==> config.mk <==
export PLATFORM = ihp-sg13g2
export DESIGN_NAME = adex_spike_monitor
export DESIGN_NICKNAME = d
export VERILOG_FILES = /design/src/rtl/adex_spike_monitor.sv
export SDC_FILE = /design/constraint.sdc
export NUM_CORES = 1
export LEC_CHECK = 0
export ABC_AREA = 0
export BUFFER_PORTS_ARGS = -buffer_cell sg13g2_buf_2
export CAP_MARGIN = 20
export CORE_MARGIN = 22
export CORE_UTILIZATION = 53
export DETAILED_ROUTE_END_ITERATION = 8
export HOLD_SLACK_MARGIN = 0.1
export PLACE_DENSITY = 0.73
export SLEW_MARGIN = 20
export SYNTH_ARGS = -nofsm -noshare
export SYNTH_HDL_FRONTEND = slang
export SYNTH_SLANG_ARGS = --single-unit
==> constraint.sdc <==
create_clock -name clk -period 3 [get_ports clk]
set_input_delay 0.3 -clock clk [delete_from_list [all_inputs] [get_ports clk]]
set_output_delay 0.3 -clock clk [all_outputs]
set_load 0.05 [all_outputs]
==> src/rtl/adex_spike_monitor.sv <==
// Spike observer: ISI capture, per-window spike count and firing-pattern class; results 1 cycle after the event.
// No backpressure: outputs are registered pulses/levels, enable low freezes everything.
module adex_spike_monitor #(
  parameter int ISI_W      = 12,
  parameter int WIN_CYCLES = 1000,
  parameter int BURST_ISI  = 8
) (
  input  logic             clk,
  input  logic             rst_n,
  input  logic             enable,
  input  logic             clear,
  input  logic             spike_in,
  input  logic [1:0]       rd_sel,
  output logic [7:0]       rd_data,
  output logic             isi_valid,
  output logic [ISI_W-1:0] isi_last,
  output logic [7:0]       spike_count,
  output logic [1:0]       pattern,
  output logic             win_done
);

  localparam int WIN_W = (WIN_CYCLES > 2) ? $clog2(WIN_CYCLES) : 1;
  localparam logic [ISI_W-1:0] ISI_MAX   = '1;
  localparam logic [ISI_W:0]   BURST_THR = (ISI_W+1)'(BURST_ISI);
  localparam logic [WIN_W-1:0] WIN_LAST  = WIN_W'(WIN_CYCLES - 1);

  typedef enum logic [1:0] {IDLE, FIRST, TRACK} state_t;

  state_t           state, state_nxt;
  logic             spike_prev;
  logic             evt;
  logic [ISI_W-1:0] isi_cnt;
  logic [ISI_W-1:0] isi_prev;
  logic [WIN_W-1:0] win_cnt;
  logic [7:0]       win_spikes;
  logic [3:0]       n_short, n_long, n_reg;

  logic             cls_en, is_short, is_long;
  logic             inc_short, inc_long, inc_reg;
  logic [ISI_W:0]   long_thr;
  logic [3:0]       n_short_nxt, n_long_nxt, n_reg_nxt;
  logic [7:0]       spikes_nxt;
  logic [1:0]       pattern_nxt;
  logic             win_term;

  assign evt = spike_in & ~spike_prev & enable;

  // Edge history follows the input even through reset/clear.
  always_ff @(posedge clk) begin
    spike_prev <= spike_in;
  end

  always_ff @(posedge clk) begin
    if (!rst_n || clear) state <= IDLE;
    else                 state <= state_nxt;
  end

  always_comb begin
    state_nxt = state;
    if (evt) begin
      case (state)
        IDLE:    state_nxt = FIRST;
        FIRST:   state_nxt = TRACK;
        default: state_nxt = TRACK;
      endcase
    end
  end

  always_comb begin
    cls_en    = evt && (state != IDLE);
    long_thr  = {1'b0, isi_prev} + {3'b000, isi_prev[ISI_W-1:2]};
    is_short  = {1'b0, isi_cnt} < BURST_THR;
    is_long   = {1'b0, isi_cnt} > long_thr;
    // The ISI closing FIRST has no predecessor, so it is never "long".
    inc_short = cls_en && is_short;
    inc_long  = cls_en && !is_short && (state == TRACK) && is_long;
    inc_reg   = cls_en && !inc_short && !inc_long;

    n_short_nxt = (inc_short && n_short != 4'hf) ? n_short + 4'd1 : n_short;
    n_long_nxt  = (inc_long  && n_long  != 4'hf) ? n_long  + 4'd1 : n_long;
    n_reg_nxt   = (inc_reg   && n_reg   != 4'hf) ? n_reg   + 4'd1 : n_reg;
    spikes_nxt  = (evt && win_spikes != 8'hff) ? win_spikes + 8'd1 : win_spikes;

    if (spikes_nxt < 8'd2)          pattern_nxt = 2'd0;
    else if (n_short_nxt >= 4'd2)   pattern_nxt = 2'd3;
    else if (n_long_nxt > n_reg_nxt) pattern_nxt = 2'd2;
    else                            pattern_nxt = 2'd1;

    win_term = enable && (win_cnt == WIN_LAST);
  end

  always_ff @(posedge clk) begin
    if (!rst_n || clear) begin
      isi_cnt     <= '0;
      isi_prev    <= '0;
      isi_last    <= '0;
      isi_valid   <= 1'b0;
      win_cnt     <= '0;
      win_spikes  <= '0;
      n_short     <= '0;
      n_long      <= '0;
      n_reg       <= '0;
      spike_count <= '0;
      pattern     <= '0;
      win_done    <= 1'b0;
    end else begin
      isi_valid <= 1'b0;
      win_done  <= 1'b0;
      if (enable) begin
        if (evt)
          isi_cnt <= {{(ISI_W-1){1'b0}}, 1'b1};
        else if (state != IDLE && isi_cnt != ISI_MAX)
          isi_cnt <= isi_cnt + 1'b1;

        if (cls_en) begin
          isi_last  <= isi_cnt;
          isi_prev  <= isi_cnt;
          isi_valid <= 1'b1;
        end

        if (win_term) begin
          win_cnt     <= '0;
          spike_count <= spikes_nxt;
          pattern     <= pattern_nxt;
          win_done    <= 1'b1;
          win_spikes  <= '0;
          n_short     <= '0;
          n_long      <= '0;
          n_reg       <= '0;
        end else begin
          win_cnt    <= win_cnt + 1'b1;
          win_spikes <= spikes_nxt;
          n_short    <= n_short_nxt;
          n_long     <= n_long_nxt;
          n_reg      <= n_reg_nxt;
        end
      end
    end
  end

  always_comb begin
    case (rd_sel)
      2'd0:    rd_data = spike_count;
      2'd1:    rd_data = isi_last[ISI_W-1 -: 8];
      2'd2:    rd_data = {2'b00, n_short, pattern};
      default: rd_data = isi_last[7:0];
    endcase
  end

endmodule

=== Word-level counts from Yosys, hierarchy flattened ===
Index checks and enable logic that the tools add are counted.
W data, S select, Z words.

* Word-level logic and storage cells: 82
* Input port bits: 7
* Output and inout port bits: 32
* Register bits after elaboration: 69

* Add/subtract/negate cells: 7
* Bitwise logic cells: 4
* Reduce and logical (&&, ||, !) cells: 26
* $lt $le $gt $ge: 5
* Mux-type cells: 18
* Equality and inequality tests: 9

{| class="wikitable"
|+ Operators by type and width
! operator !! number
|-
| $mux W12 || 2
|-
| $mux W4 || 6
|-
| $pmux W8 S3 || 1
|-
| $mux W8 || 2
|-
| $add A12 B10 Y13 || 1
|-
| $gt A12 B13 Y1 || 1
|-
| $logic_and A1 B1 Y1 || 13
|-
| $add A12 B1 Y12 const B || 1
|-
| $add A4 B1 Y4 const B || 3
|-
| $lt A12 B4 Y1 const B || 1
|-
| $ne A12 B12 Y1 const B || 1
|-
| $ne A4 B4 Y1 const B || 3
|-
| $add A10 B1 Y10 const B || 1
|-
| $eq A10 B10 Y1 const B || 1
|-
| $mux W10 || 1
|-
| $add A8 B1 Y8 const B || 1
|-
| $lt A8 B2 Y1 const B || 1
|-
| $mux W2 || 4
|-
| $ne A8 B8 Y1 const B || 1
|-
| $reduce_and A2 Y1 || 3
|-
| $eq A2 B2 Y1 const B || 2
|-
| $ge A4 B2 Y1 const B || 1
|-
| $gt A4 B4 Y1 || 1
|-
| $logic_not A1 Y1 || 4
|-
| 8 further kinds || 13
|}

=== Logic depth before layout (Yosys ltp) ===
Gate-level depths: netlist of run 1.

* Word-level depth: 15
* Depth in mapped cells: 17
* Gate-level depth less buffers: 13

=== Least setup slack after synthesis of run 1 ===
OpenSTA, ideal clock, no wires.

* Path type: register -> register
* Start point: reg isi_prev[5]
* End point: reg pattern[1]
* Stages on the path, launching flop included: 15
* Arrival time: 2.237 ns
* Path slack: 0.625 ns
* Required time: 2.861 ns
* Buffers on the path: 1
* Setup time: 0.139 ns
* Path through: dfrbpq_1 -> buf_8 -> o21ai_1 -> a221oi_1 -> or2_1 -> xnor2_1 -> o21ai_1 -> a221oi_1 -> a221oi_1 -> o21ai_1 -> nand4_1 -> a221oi_1 -> nand3b_1 -> nand4_1 -> a221oi_1

* Word-level cells in the longest chain between the ends: 11

{| class="wikitable"
|+ Ends and longest elaborated chain
! what !! line !! text
|-
| start: declaration || 33 || <nowiki>logic [ISI_W-1:0] isi_prev;</nowiki>
|-
| start signal: assignment || 117 || <nowiki>isi_prev <= isi_cnt;</nowiki>
|-
| $add A12 B10 Y13 (*) || 71 || <nowiki>long_thr = {1'b0, isi_prev} + {3'b000, isi_prev[ISI_W-1:2]};</nowiki>
|-
| $gt A12 B13 Y1 (*) || 73 || <nowiki>is_long = {1'b0, isi_cnt} > long_thr;</nowiki>
|-
| $logic_and A1 B1 Y1 (*) || 76 || <nowiki>inc_long = cls_en && !is_short && (state == TRACK) && is_long;</nowiki>
|-
| $logic_not A1 Y1 || 77 || <nowiki>inc_reg = cls_en && !inc_short && !inc_long;</nowiki>
|-
| $logic_and A1 B1 Y1 || 77 ||
|-
| $logic_and A1 B1 Y1 || 81 || <nowiki>n_reg_nxt = (inc_reg && n_reg != 4'hf) ? n_reg + 4'd1 : n_reg;</nowiki>
|-
| $mux W4 || 81 ||
|-
| $gt A4 B4 Y1 (*) || 86 || <nowiki>else if (n_long_nxt > n_reg_nxt) pattern_nxt = 2'd2;</nowiki>
|-
| $mux W2 (*) || 86 ||
|-
| $mux W2 (*) || 85 || <nowiki>else if (n_short_nxt >= 4'd2) pattern_nxt = 2'd3;</nowiki>
|-
| $mux W2 (*) || 84 || <nowiki>if (spikes_nxt < 8'd2) pattern_nxt = 2'd0;</nowiki>
|-
| end signal: assignment || 124 || <nowiki>pattern <= pattern_nxt;</nowiki>
|-
| end: declaration || 18 || <nowiki>output logic [1:0] pattern,</nowiki>
|}

Every way passes the cells marked *; elsewhere a longest branch is shown, timed or not.
A chain may end at the register's enable or synchronous reset.

=== Final worst setup path of run 1 ===
* Start point: reg isi_prev[2]
* End point: reg pattern[1]

Same word-level chain as after synthesis.

==> impl_metrics.json, run 1 <==
{
  "status": "finished, violations left",
  "violations": "max-fanout violations",
  "rows": 33,
  "yosys-top-cells-count": "90 x nor2_1, 69 x dfrbpq_1, 62 x nand2_1",
  "hold_violations": 0,
  "worstPathArrival_ps": 2860,
  "dr_wl_metal4_um": 629,
  "grt_pass1_wl_mm": 26.3,
  "synth-seq-area-share_pct": 39.8,
  "startpoint_type": "flop",
  "worst-slew-pin-transition_ps": 314,
  "syn2layout_area_growth_pct": 13.3,
  "start_util_pct": 54.0,
  "synthXorXnorAreaFrac_pct": 5.64,
  "yosys_warnings": 1,
  "gp_congestion": 0.487,
  "netlist_top_cells_area": "dfrbpq_1 40%, nor2_1 7.7%, a21oi_1 6.0%",
  "synth_comb_area_leader": "simple AND/OR/NAND/NOR gates",
  "wl_mm": 16.5,
  "setup_viol": 0,
  "clk_pin_slew_worst_paths_ps": 30,
  "min_period_ps": 2670,
  "yosys.cell_count.top_type": "nor2_1",
  "cts_sinks": 69,
  "clock.fmax_mhz": 375,
  "viasPerCell": 6.07,
  "grt_max_degree": 17,
  "period_share_pct": 89.0,
  "grt_pass1_vias": 4154,
  "synth_area_leader_cell": "dfrbpq_1",
  "clockRootBuffer": "buf_4",
  "fin_setup_tns_ps": 0,
  "maxSlewHeadroom_pct": 87.5,
  "cp.required_ps": 3190,
  "htreeDepth": 4,
  "synth_area_um2": 8500,
  "synth_cell_types": 35,
  "crit_fanout": 7,
  "yosys_register_bits": 69,
  "wl_metal2_mm": 8.86,
  "clk_latency_ps": 330,
  "drc": 0,
  "powerDensity_nw_per_um2": 205,
  "dr.first_iter.drc_count": 266,
  "max_cap_viol_count": 0,
  "placed_cells": 693,
  "firstDrtPassIters": 4,
  "dieArea_um2": 29100,
  "coreArea_um2": 15700,
  "cts_setup_buffers": 0,
  "rsz0062_at_grt": "no",
  "synth_cells": 604,
  "tritoncts": "done",
  "n_antenna_cell": 0,
  "fin_worst_skew_ps": 3.93,
  "critPathKind": "reg2reg",
  "drt-wirelength-per-cell_um": 22.8,
  "vdd_drop_max_uv": 3970,
  "muxShareOfSynthArea_pct": 3.76,
  "leakage_nw": 416,
  "hp-class": "in2reg",
  "die_w_um": 171,
  "gr-total-overflow": 0,
  "finalNetCount": 720,
  "port_buffers": 38,
  "numCtsBuffers": 17,
  "synth_simple_gate_area_share_pct": 27.9,
  "die_y_um": 171,
  "reg2reg_slack_ps": 330,
  "ys.flop_type": "dfrbpq_1",
  "synth_compound_area_share_pct": 15.6,
  "stdcell_area_um2": 9630,
  "dpl_cell_area_um2": 9160,
  "syn_area_per_cell_um2": 14.1,
  "vias": 4381,
  "drv_slew": 0,
  "synth_top_area_share_pct": 39.8,
  "io_pins": 39,
  "cts_buffer_depth": 2,
  "hpwl_mm": 12.7,
  "tap_cells": 0,
  "largest_registers": "isi_cnt: 12 flops, isi_prev: 12 flops, win_cnt: 10 flops",
  "fanout_violations": 1,
  "worst_setup_path_end_kind": "flop",
  "drive_above_1_share_pct": 8.31,
  "antenna_found_initial": 0,
  "fin_cells": 722,
  "grt_usage_pct": 7.76,
  "ant_nets": 0,
  "metal3WireLength_mm": 6.97
}
[final cells by class]
class / instances / area, um^2
fill: 870 / 6120
multi-input combinational: 450 / 4500
sequential: 69 / 3380
timing repair buffer: 78 / 646
tie: 69 / 501
clock buffer: 17 / 392
inverter: 28 / 152
clock inverter: 11 / 59.9
[per-stage QoR]
stage / util [%] / power [mW] / hold WS [ps] / worst slack (ps)
after floorplan: - / 1.29 / 283 / 625
after global placement: 58.2 / 1.30 / 301 / 452
after detailed placement: 58.2 / 1.30 / 308 / 385
after CTS: 61.1 / 1.98 / 188 / 343
after global routing: 61.1 / 2.03 / 195 / 63.3
final: 61.1 / 1.97 / 203 / 330
[layer usage]
layer / vias to the layer above / part of all wire (%) / track usage [%]
Metal2: 1983 / 54 / 20.4
Metal3: 128 / 42 / 11.5
Metal5: - / 0 / 0
Metal1: 2270 / - / -
Metal4: 0 / 3.8 / 0.236
[path summary, 6_finish.rpt]
check	startpoint	endpoint	depth (start not counted)
setup / recovery	isi_prev[2]	pattern[1]	15
hold / removal	enable	win_cnt[0]	3
hold reg to reg	state[1]	state[1]	2
setup reg to reg	isi_prev[2]	pattern[1]	15
[worst max-delay path, stage by stage (launching register included)]
cell      delay (ps)
dfrbpq_1         260
buf_1            180
buf_1            140
nor2_1            60
a221oi_1         190
or2_1            140
xnor2_1          140
o21ai_1           90
a221oi_1         160
a221oi_1         180
o21ai_1          210
nand4_1          190
a221oi_1         210
nand3b_1         120
nand4_1          120
a221oi_1         140
[kinds of logic (layout without fill, tap and decap cells)]
group           Yosys count  after routing
simple gates            277            277
flops                    69             69
other cells               1             69
xor+xnor                 33             33
compound gates          129            129
mux                      11             11
buf+inv                  84            134
[where the power goes]
part,internal (mW),switching (mW)
clock,0.412,0.265
sequential,1.25,0.00148
combinational,0.0168,0.0284
total,1.68,0.295
[layout by cell type, fill, tap and decap left out, types with 7 or more instances in the layout]
cell	n
nor2b_1	13
nand4_1	9
o21ai_1	36
a221oi_1	19
a22oi_1	7
tiehi	69
xnor2_1	18
nor3_1	19
dfrbpq_1	69
nand2b_1	9
a21o_1	10
buf_8	16
buf_1	38
and2_1	13
nand2_1	62
a21oi_1	56
nand3_1	24
xor2_1	15
buf_2	39
inv_1	39
and3_1	8
or2_1	9
nor2_1	90
[what timing repair did]
action	4_1_cts	5_1_grt
hold endpoints to repair	1	0
gates resized for setup	0	0
hold buffers	1	0
Power figures use the tool's default switching activity.
==> run 2: changes to the inputs <==
--- a/config.mk
+++ b/config.mk
@@ -8,11 +8,13 @@
 export ABC_AREA = 0
 export BUFFER_PORTS_ARGS = -buffer_cell sg13g2_buf_2
 export CAP_MARGIN = 20
+export CORE_ASPECT_RATIO = 1.4
 export CORE_MARGIN = 22
 export CORE_UTILIZATION = 53
+export CTS_CLUSTER_DIAMETER = 150
 export DETAILED_ROUTE_END_ITERATION = 8
 export HOLD_SLACK_MARGIN = 0.1
-export PLACE_DENSITY = 0.73
+export PLACE_DENSITY = 0.76
 export SLEW_MARGIN = 20
 export SYNTH_ARGS = -nofsm -noshare
 export SYNTH_HDL_FRONTEND = slang
==> run 2 against run 1 <==
The flow still finishes with violations (max-fanout violations). Clock skew grew 25 ps. Register-to-register slack got worse by 110 ps. Wire length is 3.8% higher.
==> impl_metrics.json, run 2 (same netlist as run 1, synthesis figures left out) <==
{
  "r2r_start": "isi_prev[3]",
  "worst_setup_path_end_kind": "flop",
  "cts_buffer_depth": 2,
  "clock.fmax_mhz": 360,
  "wl_mm": 17.1,
  "worstPathArrival_ps": 2940,
  "vdd_drop_max_uv": 3380,
  "setup_viol": 0,
  "tap_cells": 0,
  "fin_setup_tns_ps": 0,
  "ant_nets": 0,
  "dpl_worst_slack_ps": 238,
  "fanout_violations": 1,
  "final_cell_mix": "90 x nor2_1, 69 x dfrbpq_1, 69 x tiehi, 62 x nand2_1, 56 x a21oi_1",
  "antenna_found_initial": 0,
  "grt_pass1_vias": 4183,
  "die_w_um": 151,
  "dr.first_iter.drc_count": 378,
  "start_util_pct": 54.1,
  "clockRootBuffer": "buf_8",
  "pwr-share-seq_pct": 51.2,
  "cts_sinks": 69,
  "stdcell_area_um2": 10000,
  "htreeDepth": 4,
  "io_pins": 39,
  "critPathKind": "reg2reg",
  "firstDrtPassIters": 4,
  "setup_ws_ps": 219,
  "viasPerCell": 6.22,
  "status": "finished, violations left",
  "power_mw": 2.44,
  "hp-start": "enable",
  "min_period_ps": 2780,
  "vias": 4536,
  "drt-wirelength-per-cell_um": 23.4,
  "drv_slew": 0,
  "finalNetCount": 727,
  "worst-slew-pin-transition_ps": 341,
  "powerDensity_nw_per_um2": 243,
  "numCtsBuffers": 17,
  "leakage_nw": 404,
  "gr-total-overflow": 0,
  "tritoncts": "done",
  "grt_pass1_wl_mm": 27.0,
  "violations": "max-fanout violations",
  "power_switching_share_pct": 14.9,
  "fill_cells": 820,
  "n_antenna_cell": 0,
  "startpoint_type": "flop",
  "max_cap_viol_count": 0,
  "grt_max_degree": 17,
  "dpl_cell_area_um2": 9170,
  "largest_registers": "isi_cnt: 12 flops, isi_prev: 12 flops, win_cnt: 10 flops",
  "period_share_pct": 92.7,
  "timing.hold.ws_ps": 222,
  "p_comb_share_pct": 1.9,
  "gp_congestion": 0.497,
  "maxSlewHeadroom_pct": 86.4,
  "critPathLaunch": "isi_prev[3]",
  "drive_above_1_share_pct": 8.64,
  "drc": 0,
  "clk_pin_slew_worst_paths_ps": 30,
  "rows": 39,
  "coreArea_um2": 15700,
  "port_buffers": 38,
  "power.switching_uw": 365,
  "intPower_mw": 2.07,
  "crit_fanout": 8,
  "final_common_cell": "nor2_1",
  "rsz0062_at_grt": "no",
  "hpwl_mm": 13.0,
  "fin_worst_skew_ps": 29.3,
  "grt_usage_pct": 8.28,
  "syn2layout_area_growth_pct": 18.1,
  "die_y_um": 194,
  "cp.required_ps": 3160,
  "power_frac_clock_pct": 46.9,
  "hp-class": "in2reg",
  "hold_violations": 0,
  "dieArea_um2": 29300,
  "clk_latency_ps": 310
}
[run 2: final timing paths]
path | slack (ps) | cells after the start | to
worst max register to register | 220 | 16 | pattern[1]
worst max-delay path | 220 | 16 | pattern[1]
worst min-delay path | 220 | 3 | win_cnt[0]
worst min register to register | 320 | 2 | spike_count[6]
[run 2: repair_timing]
item / 4_1_cts / 5_1_grt
endpoints found under the setup margin: 0 / 2
setup buffers: 0 / 6
hold endpoints to repair: 1 / 0
hold buffers: 1 / 0
resized for setup: 0 / 1
[run 2: power by group through the flow]
| stage | Sequential (mW) | Clock [mW] | Combinational, mW |
|---|---|---|---|
| floorplan | 1.26 | 0 | 0.0341 |
| global placement | 1.26 | 0 | 0.0420 |
| detailed placement | 1.26 | 0 | 0.0428 |
| CTS | 1.25 | 1.15 | 0.0439 |
| global route | 1.25 | 1.20 | 0.0515 |
| finish | 1.25 | 1.14 | 0.0461 |
[run 2: worst max-delay path: stages, from the launching register on]
cell	delay, ps
dfrbpq_1	230
buf_2	130
buf_1	170
a21oi_1	140
or3_1	150
a221oi_1	160
a22oi_1	150
a221oi_1	160
a221oi_1	60
a221oi_1	350
or4_1	190
nand4_1	120
buf_2	120
o21ai_1	50
a21o_1	150
nand4_1	120
a221oi_1	150
[run 2: final cells by class]
cell class,instances,area (um^2),area share [%]
tie,69,501,4.99
clock inverter,11,59.9,0.596
clock buffer,17,749,7.46
timing repair buffer,85,702,6.99
sequential,69,3380,33.7
multi-input combinational,450,4500,44.8
inverter,28,152,1.52
[run 2: routing by layer]
metal | global-route usage (%) | wire length, um
Metal3 | 10.2 | 6090
Metal5 | 0 | 4
Metal4 | 0.223 | 1200
Metal2 | 24.5 | 9800
[run 2: through the flow]
stage / utilization, % / instances
floorplan: - / 672
finish: 63.9 / 729
global route: 63.9 / 729
global placement: 58.4 / 694
detailed placement: 58.4 / 694
CTS: 63.6 / 723
==> run 3: changes to the inputs <==
--- a/config.mk
+++ b/config.mk
@@ -15,6 +15,7 @@
 export DETAILED_ROUTE_END_ITERATION = 8
 export HOLD_SLACK_MARGIN = 0.1
 export PLACE_DENSITY = 0.76
+export SETUP_SLACK_MARGIN = 0.5
 export SLEW_MARGIN = 20
 export SYNTH_ARGS = -nofsm -noshare
 export SYNTH_HDL_FRONTEND = slang
==> run 3 against run 2 <==
The run still ends with max-fanout violations unresolved. Clock skew is 8.5 ps lower. Global-route usage is 0.33 points higher. First-iteration DRC count is 11% higher. Via count is 5.0% higher. Setup slack better by 88 ps. Maximum frequency is 3.2% higher. Combinational power is 5.2% higher. Non-clock buffer count is 40 higher. Utilization is 2.7 points higher. Register-to-register slack better by 90 ps. Sequential share of layout area is 1.3 points lower. Sequential cell count stayed put.
==> impl_metrics.json, run 3 (same netlist as run 1, synthesis figures left out) <==
{
  "final_cell_mix": "90 x nor2_1, 69 x tiehi, 68 x buf_1, 64 x dfrbpq_1, 60 x nand2_1",
  "drive_above_1_share_pct": 12.0,
  "viasPerCell": 6.19,
  "die_w_um": 151,
  "fill_cells": 796,
  "pwr-share-seq_pct": 51.2,
  "clk_latency_ps": 310,
  "startpoint_type": "flop",
  "clockRootBuffer": "buf_8",
  "drv_slew": 0,
  "dpl_cell_area_um2": 9170,
  "tap_cells": 0,
  "grt_max_degree": 17,
  "hold_violations": 0,
  "gp_congestion": 0.497,
  "status": "finished, violations left",
  "drc": 0,
  "grt_pass1_vias": 4361,
  "worst-slew-pin-transition_ps": 329,
  "cp.required_ps": 3150,
  "ant_nets": 0,
  "topRoutingLayerUsed": "Metal5",
  "drt-wirelength-per-cell_um": 23.6,
  "hp-class": "in2reg",
  "hp-start": "enable",
  "start_util_pct": 54.1,
  "timing.hold.ws_ps": 226,
  "powerDensity_nw_per_um2": 234,
  "grt_pass1_wl_mm": 28.2,
  "setup_viol": 0,
  "crit_fanout": 7,
  "numCtsBuffers": 17,
  "dpl_worst_slack_ps": 238,
  "antenna_found_initial": 0,
  "wl_metal2_mm": 10.1,
  "critPathLaunch": "isi_prev[3]",
  "dieArea_um2": 29300,
  "power_switching_share_pct": 15.0,
  "fin_cells": 769,
  "largest_registers": "isi_cnt: 12 flops, isi_prev: 12 flops, win_cnt: 10 flops",
  "period_share_pct": 89.8,
  "max_cap_viol_count": 0,
  "crit_top_cell": "o21ai_1",
  "max_stage_delay_ps": 230,
  "fin_worst_skew_ps": 20.8,
  "htreeDepth": 4,
  "io_pins": 39,
  "critPathBufInv": 5,
  "dr.first_iter.drc_count": 420,
  "hpwl_mm": 13.0,
  "setup_ws_ps": 306,
  "rsz0062_at_grt": "yes",
  "coreArea_um2": 15700,
  "critPathKind": "reg2reg",
  "rows": 39,
  "intPower_mw": 2.08,
  "worstPathCellList": "buf_8 -> o21ai_1 -> buf_1 -> a221oi_1 -> buf_2 -> o21ai_1 -> buf_2 -> a221oi_1 -> or3_1 -> a21oi_2 -> o21ai_1 -> or4_1 -> nand4_1 -> buf_1 -> o21ai_1 -> a21o_1 -> nand4_1 -> a221oi_1",
  "final_common_cell": "nor2_1",
  "clk_pin_slew_worst_paths_ps": 30,
  "fin_setup_tns_ps": 0,
  "gr-total-overflow": 0,
  "p_comb_share_pct": 2.0,
  "maxSlewHeadroom_pct": 86.9,
  "cts_buffer_depth": 2,
  "cts_sinks": 69,
  "n_antenna_cell": 0,
  "finalNetCount": 767,
  "power_frac_clock_pct": 46.8,
  "fanout_violations": 1,
  "grt_usage_pct": 8.61,
  "firstDrtPassIters": 4,
  "stdcell_area_um2": 10500,
  "placed_cells": 694,
  "metal3WireLength_mm": 6.42,
  "syn2layout_area_growth_pct": 23.1,
  "slowest_stage": "o21ai_1",
  "cpLargestDelayFamily": "compound AO/OA/AOI/OAI gates",
  "port_buffers": 38,
  "worstPathArrival_ps": 2850,
  "power.switching_uw": 366,
  "die_y_um": 194,
  "power_mw": 2.44,
  "vias": 4762,
  "min_period_ps": 2690,
  "violations": "max-fanout violations",
  "leakage_nw": 384,
  "worst_setup_path_end_kind": "flop",
  "r2r_start": "isi_prev[3]",
  "clock.fmax_mhz": 371,
  "vdd_drop_max_uv": 3360,
  "dr_wl_metal4_mm": 1.63,
  "tritoncts": "done",
  "final_util_pct": 66.6,
  "wl_mm": 18.1
}
[run 3: changes by cell type in the layout (fill, tap and decap cells not counted), sizes merged]
cell  before  now
buf      101  141
[run 3: metal layers]
layer	GRT usage (%)	up-vias
Metal1	-	2376
Metal2	25.1	2138
Metal3	10.4	244
Metal4	0.830	4
Metal5	0	-
[run 3: path summary, 6_finish.rpt]
kind,endpoint,depth (start not counted),slack [ps]
min reg2reg,state[1],2,320
max reg2reg,pattern[1],18,310
min,win_cnt[0],3,230
max,pattern[1],18,310
[run 3: timing repair]
item	CTS	global route
setup endpoints to repair	2	8
setup buffers	27	19
pin swaps	25	25
hold endpoints to repair	1	0
gates resized for setup	16	11
hold buffers	1	0
[run 3: worst min-delay path: stages]
cell and delay (ps):
buf_2 80, xnor2_1 80, nor2_1 30
[run 3: final cells by class]
cell class                 instances  area [um^2]  area share (%)
clock buffer                      17          749            7.17
inverter                          28          152            1.46
sequential                        69         3390            32.4
timing repair buffer             125         1070            10.2
clock inverter                    11         59.9           0.573
multi-input combinational        450         4540            43.4
tie                               69          501            4.79
[run 3: power groups by stage]
| stage | Combinational [mW] | Clock [mW] | Sequential [mW] |
|---|---|---|---|
| final | 0.0485 | 1.14 | 1.25 |
| after global routing | 0.0541 | 1.20 | 1.25 |
| after CTS | 0.0456 | 1.15 | 1.25 |
| after detailed placement | 0.0428 | 0 | 1.26 |
| after global placement | 0.0420 | 0 | 1.26 |
| after floorplan | 0.0341 | 0 | 1.26 |
